<file path="config.mk">
export PLATFORM = asap7
export DESIGN_NAME = dcache_port_arbiter
export DESIGN_NICKNAME = d
export VERILOG_FILES = /design/src/rtl/dcache_port_arbiter.sv
export SDC_FILE = /design/constraint.sdc
export NUM_CORES = 1
export LEC_CHECK = 0
export BUFFER_PORTS_ARGS = -buffer_cell BUFx4_ASAP7_75t_R
export CAP_MARGIN = 20
export CORE_AREA = 0.5 0.5 14.8 15
export CORNER = BC
export DETAILED_ROUTE_END_ITERATION = 8
export DIE_AREA = 0 0 15.3 15.5
export PLACE_DENSITY = 0.87
export SLEW_MARGIN = 20
export SYNTH_ARGS = -nofsm -noshare
export SYNTH_HDL_FRONTEND = slang
export SYNTH_SLANG_ARGS = --single-unit
</file>
<file path="constraint.sdc">
# times in ps, capacitances in fF
create_clock -name clk -period 340 [get_ports clk]
set_input_delay 51 -clock clk [delete_from_list [all_inputs] [get_ports clk]]
set_output_delay 51 -clock clk [all_outputs]
set_load 2 [all_outputs]
</file>
<file path="src/rtl/dcache_port_arbiter.sv">
// rtl/dcache_port_arbiter.sv - two-requester arbiter for the single dcache CPU port, one request outstanding
// Optional round-robin arbitration enabled by defining DCACHE_ARB_RR_EN (fixed port-0 priority otherwise).
module dcache_port_arbiter #(
    parameter int ADDR_WIDTH = 32,
    parameter int DATA_WIDTH = 32,
    parameter int EXP_WIDTH  = 7
) (
    input  logic                      clk,
    input  logic                      rstn,
    input  logic                      flush,
    input  logic [1:0]                req_valid,
    input  logic [1:0]                req_op,
    input  logic [2*ADDR_WIDTH-1:0]   req_addr,
    input  logic [7:0]                req_wstrb,
    input  logic [2*DATA_WIDTH-1:0]   req_wdata,
    input  logic [1:0]                req_atom,
    output logic [1:0]                req_gnt,
    output logic [1:0]                resp_valid,
    output logic [DATA_WIDTH-1:0]     resp_rdata,
    output logic [EXP_WIDTH-1:0]      resp_exp,
    output logic [ADDR_WIDTH-1:0]     resp_badv,
    output logic                      c_valid,
    output logic                      c_op,
    output logic [ADDR_WIDTH-1:0]     c_addr,
    output logic [3:0]                c_write_type,
    output logic [DATA_WIDTH-1:0]     c_wdata,
    output logic                      c_atom,
    input  logic                      c_data_valid,
    input  logic [DATA_WIDTH-1:0]     c_rdata,
    input  logic [EXP_WIDTH-1:0]      c_exp,
    input  logic [ADDR_WIDTH-1:0]     c_badv,
    output logic                      busy
);

    typedef enum logic [1:0] {
        IDLE = 2'd0,
        BUSY = 2'd1,
        RESP = 2'd2
    } state_t;

    state_t     state, state_nxt;
    logic       owner;
    logic       cancel;
    logic [1:0] cand;
    logic       win;
    logic       done;
    logic [1:0] gnt;

    // A flush blocks the pipeline port from being considered at all this cycle.
    assign cand = {req_valid[1], req_valid[0] & ~flush};
    assign done = c_data_valid | (|c_exp);

`ifdef DCACHE_ARB_RR_EN
    logic rr;
    assign win = (cand == 2'b11) ? rr : ~cand[0];
`else
    assign win = ~cand[0];
`endif

    always_comb begin
        state_nxt = state;
        gnt       = 2'b00;
        case (state)
            IDLE: begin
                if (|cand) begin
                    gnt       = win ? 2'b10 : 2'b01;
                    state_nxt = BUSY;
                end
            end
            BUSY: begin
                if (done) begin
                    state_nxt = RESP;
                end
            end
            RESP: begin
                state_nxt = IDLE;
            end
            default: begin
                state_nxt = IDLE;
            end
        endcase
    end

    // Grant is combinational, so it is forced low while reset is asserted.
    assign req_gnt    = rstn ? gnt : 2'b00;
    assign c_valid    = (state == BUSY);
    assign busy       = (state != IDLE);
    assign resp_valid = (state == RESP && !cancel) ? (owner ? 2'b10 : 2'b01) : 2'b00;

    always_ff @(posedge clk or negedge rstn) begin
        if (!rstn) begin
            state        <= IDLE;
            owner        <= 1'b0;
            cancel       <= 1'b0;
            c_op         <= 1'b0;
            c_addr       <= '0;
            c_write_type <= 4'b0;
            c_wdata      <= '0;
            c_atom       <= 1'b0;
            resp_rdata   <= '0;
            resp_exp     <= '0;
            resp_badv    <= '0;
`ifdef DCACHE_ARB_RR_EN
            rr           <= 1'b0;
`endif
        end else begin
            state <= state_nxt;
            case (state)
                IDLE: begin
                    if (|cand) begin
                        owner        <= win;
                        c_op         <= req_op[win];
                        c_addr       <= win ? req_addr[2*ADDR_WIDTH-1:ADDR_WIDTH] : req_addr[ADDR_WIDTH-1:0];
                        c_write_type <= win ? req_wstrb[7:4] : req_wstrb[3:0];
                        c_wdata      <= win ? req_wdata[2*DATA_WIDTH-1:DATA_WIDTH] : req_wdata[DATA_WIDTH-1:0];
                        c_atom       <= req_atom[win];
`ifdef DCACHE_ARB_RR_EN
                        rr           <= ~win;
`endif
                    end
                end
                BUSY: begin
                    // The cache op is never aborted; a flushed pipeline access only loses its response.
                    if (flush && !owner) begin
                        cancel <= 1'b1;
                    end
                    if (done) begin
                        resp_rdata <= (c_op || (|c_exp)) ? '0 : c_rdata;
                        resp_exp   <= c_exp;
                        resp_badv  <= (|c_exp) ? c_badv : '0;
                    end
                end
                RESP: begin
                    cancel <= 1'b0;
                end
                default: begin
                    cancel <= 1'b0;
                end
            endcase
        end
    end

endmodule

</file>
==> out/results.tsv, run 1 <==
metric	value	unit
worstHoldStart	req_wdata[45]	
io_buffer_count	363	
hold_viol	0	
hold_class	primary input to register	
clock_power_share	0.183	
ys_seq_area_frac	0.505	
clock_path_buffers	2	
gp_congestion	0.562	
cts_htree_levels	4	
hpwl	2050	um
rsz0062_at_grt	false	
path_max_fanout	34	
drive_gt1_frac	0.391	
grt_pass1_wl	4370	um
p_leak	82.6	nW
wl_per_cell	2.02	um
cap_violations	0	
fin_crit_sh	0.806	
grt_pass1_vias	8846	
drtAntennaViolNets	0	
pin_count	364	
seqPwrFrac	0.324	
switching_share	0.372	
slew_headroom	0.239	
clk_pin_slew	14	ps
drtIter0Drc	362	
syn2layout_area_growth	45.1	%
holdWs	6.44	ps
reg2reg_from	state[0]$_DFFE_PN0P_	
firstDrtPassIters	4	
power_density	21200	mW/mm2
tightest_slew	244	ps
power_switching	1.25	mW
yosys_warnings	1	
finClkSkew	3.75	ps
worst_ep_required_time	289	ps
via_count	9243	
syn_area	109	um2
grt_use_total	0.144	
placed_cells	1331	
die_y	15.5	um
combPwrFrac	0.494	
core_area	204	um2
tritoncts	built	
final_nets	1462	
synth_cell_types	23	
crit_type	register to output pin	
total_power	3.35	mW
die_x	15.3	um
crit_path_start_kind	register	
num_rows	53	
drt-total-wl	2760	um
viasPerCell	6.78	
cts_buffers	17	
crit_start	state[0]$_DFFE_PN0P_	
status	finished clean	
stdcell_count	1364	
cts_sinks	145	
start_util	0.533	
ff2ff_path_depth	6	
arrival	223	ps
p_int	2.10	mW
ir_drop	8.69	mV
synth_area_per_cell	0.141	um2
insertion_delay	62	ps
whs_endpoint	c_wdata[13]$_DFFE_PN0P_	
cp-end-kind	output pin	
r2r_end	resp_rdata[21]$_DFFE_PN0P_	
fin_crit	274	ps
drc	0	
ys_ff_latch	145	
die-area	237	um2
diodes	0	
synthCells	771	
r2r_setup_slack	82	ps
hold_depth	3	
grt_overflow_total	0	
setup_tns	0	ps
root_buffer	BUFx4	
max_freq	3.65	GHz
drv_slew	0	
finalSetupViolCount	0	
grt_max_degree	128	
[power groups by stage]
stage / registers [mW] / clock network (mW) / logic, mW
6_report: 1.08 / 0.612 / 1.65
3_3_place_gp: 1.09 / 0 / 1.64
5_1_grt: 1.10 / 0.635 / 1.72
3_5_place_dp: 1.10 / 0 / 1.65
4_1_cts: 1.08 / 0.615 / 1.65
2_1_floorplan: 1.07 / 0 / 1.06
[stage by stage]
stage	area, um2	util	setup WS [ps]
floorplan	115	-	111
global placement	152	0.744	95.1
detailed placement	152	0.744	93.7
CTS	158	0.773	70.5
global route	158	0.773	57.6
finish	158	0.773	66.0
[flip-flops by register name, indices dropped and copies added, names as in the netlist]
name / cells
owner: 1
c_write_type: 4
c_op: 1
c_atom: 1
resp_badv: 32
resp_rdata: 32
cancel: 1
resp_exp: 7
state: 2
c_addr: 32
c_wdata: 32
[layout by cell type, fill, tap and decap left out, types with 2 or more instances in the layout]
cell type / count
BUFx6f: 4
BUFx2: 2
DFFASRHQNx1: 145
AND4x1: 3
AOI21x1: 72
AND3x1: 33
CKINVDCx5p33: 4
AND2x2: 9
OR3x1: 72
BUFx3: 9
INVx5: 6
AO32x1: 32
OR4x1: 2
TIEHIx1: 145
OA21x2: 70
INVx1: 147
OAI21x1: 72
INVx4: 2
AO21x1: 39
BUFx4: 364
BUFx10: 16
[cell families (layout without fill, tap and decap cells)]
family | after synthesis | in the layout | synth area share
AO/OA/AOI/OAI | 286 | 286 | 0.287
buffers and inverters | 214 | 557 | 0.105
flip-flops | 145 | 145 | 0.505
other | 1 | 145 | 0.000402
AND/OR/NAND/NOR | 125 | 125 | 0.102
[critical path: stages (launching register included)]
cell and delay [ps]:
DFFASRHQNx1 64, INVx1 12, AND2x2 43, BUFx4 34
[Yosys cell counts]
cell type | n | area share
INVx1 | 147 | 0.059
DFFASRHQNx1 | 145 | 0.51
AOI21x1 | 72 | 0.077
OAI21x1 | 72 | 0.077
OR3x1 | 72 | 0.058
OA21x2 | 70 | 0.066
BUFx2 | 62 | 0.042
AO21x1 | 39 | 0.031
AND3x1 | 33 | 0.027
AO32x1 | 32 | 0.034
AND2x2 | 9 | 0.0072
AND4x1 | 3 | 0.0028
BUFx3 | 3 | 0.0024
NAND2x1 | 2 | 0.0016
OR4x1 | 2 | 0.0019
AND5x1 | 1 | 0.0011
BUFx4f | 1 | 0.0011
INVx2 | 1 | 0.00054
NOR2x1 | 1 | 0.00080
NOR3x1 | 1 | 0.0015
OAI22x1 | 1 | 0.0013
OR2x2 | 1 | 0.00080
TIEHIx1 | 1 | 0.00040
[routing by layer]
| layer | GRT usage | routed length [um] |
|---|---|---|
| M7 | 0 | 0 |
| M6 | 0 | 0 |
| M5 | 0.0700 | 233 |
| M4 | 0.0585 | 367 |
| M3 | 0.266 | 1310 |
| M2 | 0.324 | 847 |
[worst max-delay path by stage]
stage,endpoint,slack (ps),depth (start not counted)
after global placement,resp_rdata[15]$_DFFE_PN0P_,95,6
after CTS,c_valid,70,3
after global routing,c_valid,58,3
after detailed placement,resp_rdata[21]$_DFFE_PN0P_,94,6
after floorplan,req_gnt[0],111,6
final,c_valid,66,3
[cell type report]
cell class / count / area [um2]
Clock buffer: 18 / 3.44
Clock inverter: 14 / 2.49
Fill cell: 1051 / 46.2
Inverter: 148 / 6.49
Multi-Input combinational cell: 411 / 42.5
Sequential cell: 145 / 55.0
Tap cell: 106 / 3.09
Tie cell: 145 / 6.34
Timing Repair Buffer: 377 / 38.5
[what timing repair did]
item / CTS / global route
setup buffers: 0 / 0
gates resized for setup: 0 / 0
hold buffers: 1 / 0
endpoints found under the hold margin: 18 / 0
Note: power is estimated with default switching activity, not from simulation.
==> run 2: changes to the inputs <==
Settings changed: ABC_AREA from default to 1, CORE_AREA 0.5 0.5 14.8 15 to 0.5 0.5 16.4 16.6, DIE_AREA 0 0 15.3 15.5 to 0 0 16.9 17.1, PLACE_DENSITY 0.87 to 0.78.
Clock period 340 ps to 220 ps, I/O delays scaled along.
==> out/results.tsv, run 2 <==
metric	value	unit	change
core_area	252	um2	was 204 um2
viasPerCell	6.06		was 6.78
io_buffer_count	363		unchanged
num_rows	59		was 53
synth_top_area_cell	DFFASRHQNx1		unchanged
die_x	16.9	um	was 15.3 um
final_nets	1672		was 1462
synthArstFlopShare	1.00		unchanged
total_power	5.45	mW	was 3.35 mW
drtIter0Drc	191		was 362
cp-end-kind	output pin		unchanged
ff2ff_path_depth	7		was 6
worst_slack	8.21	ps	was 66.0 ps
hold_viol	0		unchanged
ys_seq_area_frac	0.482		was 0.505
netlist_top_cells_count	INVx1 (152), DFFASRHQNx1 (145), AO21x1 (143)		was INVx1 (147), DFFASRHQNx1 (145), AOI21x1 (72), OAI21x1 (72), OR3x1 (72)
status	finished clean		unchanged
yosysMostFrequentCell	INVx1		unchanged
crit_path_start_kind	register		unchanged
tritoncts	built		unchanged
placed_cells	1425		was 1331
fin_crit_sh	0.963		
final_util	0.696		was 0.773
firstDrtPassIters	4		unchanged
crit_type	register to output pin		unchanged
grt_pass1_wl	4500	um	was 4370 um
clk_pin_slew	14	ps	about the same
cap_violations	0		unchanged
die_y	17.1	um	was 15.5 um
cts_htree_levels	4		unchanged
worstHoldStart	c_badv[0]		was req_wdata[45]
synth_area_per_cell	0.137	um2	was 0.141 um2
root_buffer	BUFx4		unchanged
finalSetupViolCount	0		unchanged
drc	0		unchanged
cts_sinks	145		unchanged
ys_top_cells_by_area	DFFASRHQNx1 (48%), OAI21x1 (11%), AO21x1 (11%)		was DFFASRHQNx1 (51%), AOI21x1 (7.7%), OAI21x1 (7.7%)
arrival	179	ps	was 223 ps
grt_pass1_vias	9315		was 8846
reg2reg_from	state[1]$_DFFE_PN0P_		was state[0]$_DFFE_PN0P_
wl_per_cell	1.81	um	was 2.02 um
drive_gt1_frac	0.474		was 0.391
r2r_end	resp_badv[23]$_DFFE_PN0P_		was resp_rdata[21]$_DFFE_PN0P_
max_freq	4.72	GHz	
stdcell_count	1586		was 1364
ir_drop	13.7	mV	was 8.69 mV
pin_count	364		unchanged
fill_cells	1171		was 1051
drtAntennaViolNets	0		unchanged
layout_commonest_cell	BUFx4		unchanged
grt_max_degree	93		was 128
finClkSkew	4.04	ps	was 3.75 ps
r2r_setup_slack	30	ps	was 82 ps
via_count	9605		was 9243
die-area	289	um2	was 237 um2
drt-total-wl	2860	um	was 2760 um
grt_overflow_total	0		unchanged
ys_ff_latch	145		unchanged
start_util	0.452		was 0.533
diodes	0		unchanged
path_max_fanout	3		was 34
post-place-ws	37.4	ps	was 93.7 ps
netlist.area_leader.share	0.482		was 0.505
worst_ep_required_time	187	ps	was 289 ps
synthCells	834		was 771
grt_use_total	0.120		was 0.144
syn_area	114	um2	was 109 um2
hold_depth	4		was 3
synth_cell_types	20		was 23
cts_buffers	17		unchanged
insertion_delay	62	ps	about the same
whs_endpoint	resp_badv[0]$_DFFE_PN0P_		was c_wdata[13]$_DFFE_PN0P_
rsz0062_at_grt	false		unchanged
p_leak	94.5	nW	was 82.6 nW
syn2layout_area_growth	54.0	%	was 45.1%
hpwl	2070	um	was 2050 um
synthFlopType	DFFASRHQNx1		unchanged
tightest_slew	146	ps	was 244 ps
fin_crit	212	ps	
slew_headroom	0.544		was 0.239
gp_congestion	0.551		was 0.562
power_density	31100	mW/mm2	was 21200 mW/mm2
layout_common_cells	BUFx4 (364), INVx1 (151), DFFASRHQNx1 (145), TIEHIx1 (145), AO21x1 (143)		was BUFx4 (364), INVx1 (147), DFFASRHQNx1 (145), TIEHIx1 (145)
setup_tns	0	ps	unchanged
yosys_warnings	1		unchanged
clock_path_buffers	2		unchanged
hold_class	primary input to register		unchanged
drv_slew	0		unchanged
-- run 2: power breakdown --
group | switching (mW) | internal (mW)
Combinational | 1.39 | 1.42
Clock | 0.465 | 0.557
Sequential | 0.181 | 1.43
-- run 2: logic make-up (layout without fill, tap and decap cells) --
kind of cell	after synthesis	in the layout	synth area share
and+or+nand+nor	221	221	0.194
AOI/OAI and AO/OA	255	255	0.224
DFF	145	145	0.482
buffers and inverters	212	702	0.0989
other	1	145	0.000384
-- run 2: metal layers --
layer,up-vias,global-route usage,routed length (um)
M1,3694,-,-
M2,4956,0.268,970
M3,770,0.237,1380
M4,185,0.0523,397
M5,0,0.0349,114
M6,0,0,0
M7,-,0,0
-- run 2: how the worst max path moves through the flow --
stage,slack [ps],to,startpoint,cells past startpoint
3_5_place_dp,37,resp_rdata[7]$_DFFE_PN0P_,c_exp[0],7
2_1_floorplan,40,resp_rdata[18]$_DFFE_PN0P_,state[1]$_DFFE_PN0P_,8
4_1_cts,3,req_gnt[1],state[1]$_DFFE_PN0P_,4
5_1_grt,0.2,req_gnt[1],state[1]$_DFFE_PN0P_,4
3_3_place_gp,39,resp_rdata[31]$_DFFE_PN0P_,c_exp[0],7
6_report,8,req_gnt[1],state[1]$_DFFE_PN0P_,4
-- run 2: through the flow --
step / hold slack, ps / cell area [um2]
after floorplan: 16.1 / 120
after detailed placement: 38.1 / 159
after global routing: 0.0127 / 175
final: 2.13 / 175
after CTS: 0.0117 / 173
after global placement: 37.7 / 159
-- run 2: layout make-up --
type	instances	area, um2	share of cell area
Tap cell	118	3.44	0.0196
Tie cell	145	6.34	0.0362
Multi-Input combinational cell	476	47.6	0.272
Timing Repair Buffer	513	49.3	0.281
Clock buffer	20	4.01	0.0229
Clock inverter	12	2.78	0.0159
Sequential cell	145	55.0	0.313
Inverter	157	6.95	0.0397
-- run 2: critical path, cell delays in order (launching register included) --
cell and delay [ps]:
DFFASRHQNx1 54, NAND2x2 11, INVx2 9, AND4x1 23, BUFx4 19
-- run 2: repair_timing --
item | in CTS | in global routing
setup buffers | 1 | 1
pin swaps | 0 | 1
hold buffers | 98 | 29
endpoints found under the hold margin | 93 | 29
endpoints found under the setup margin | 1 | 1
gates resized for setup | 0 | 1
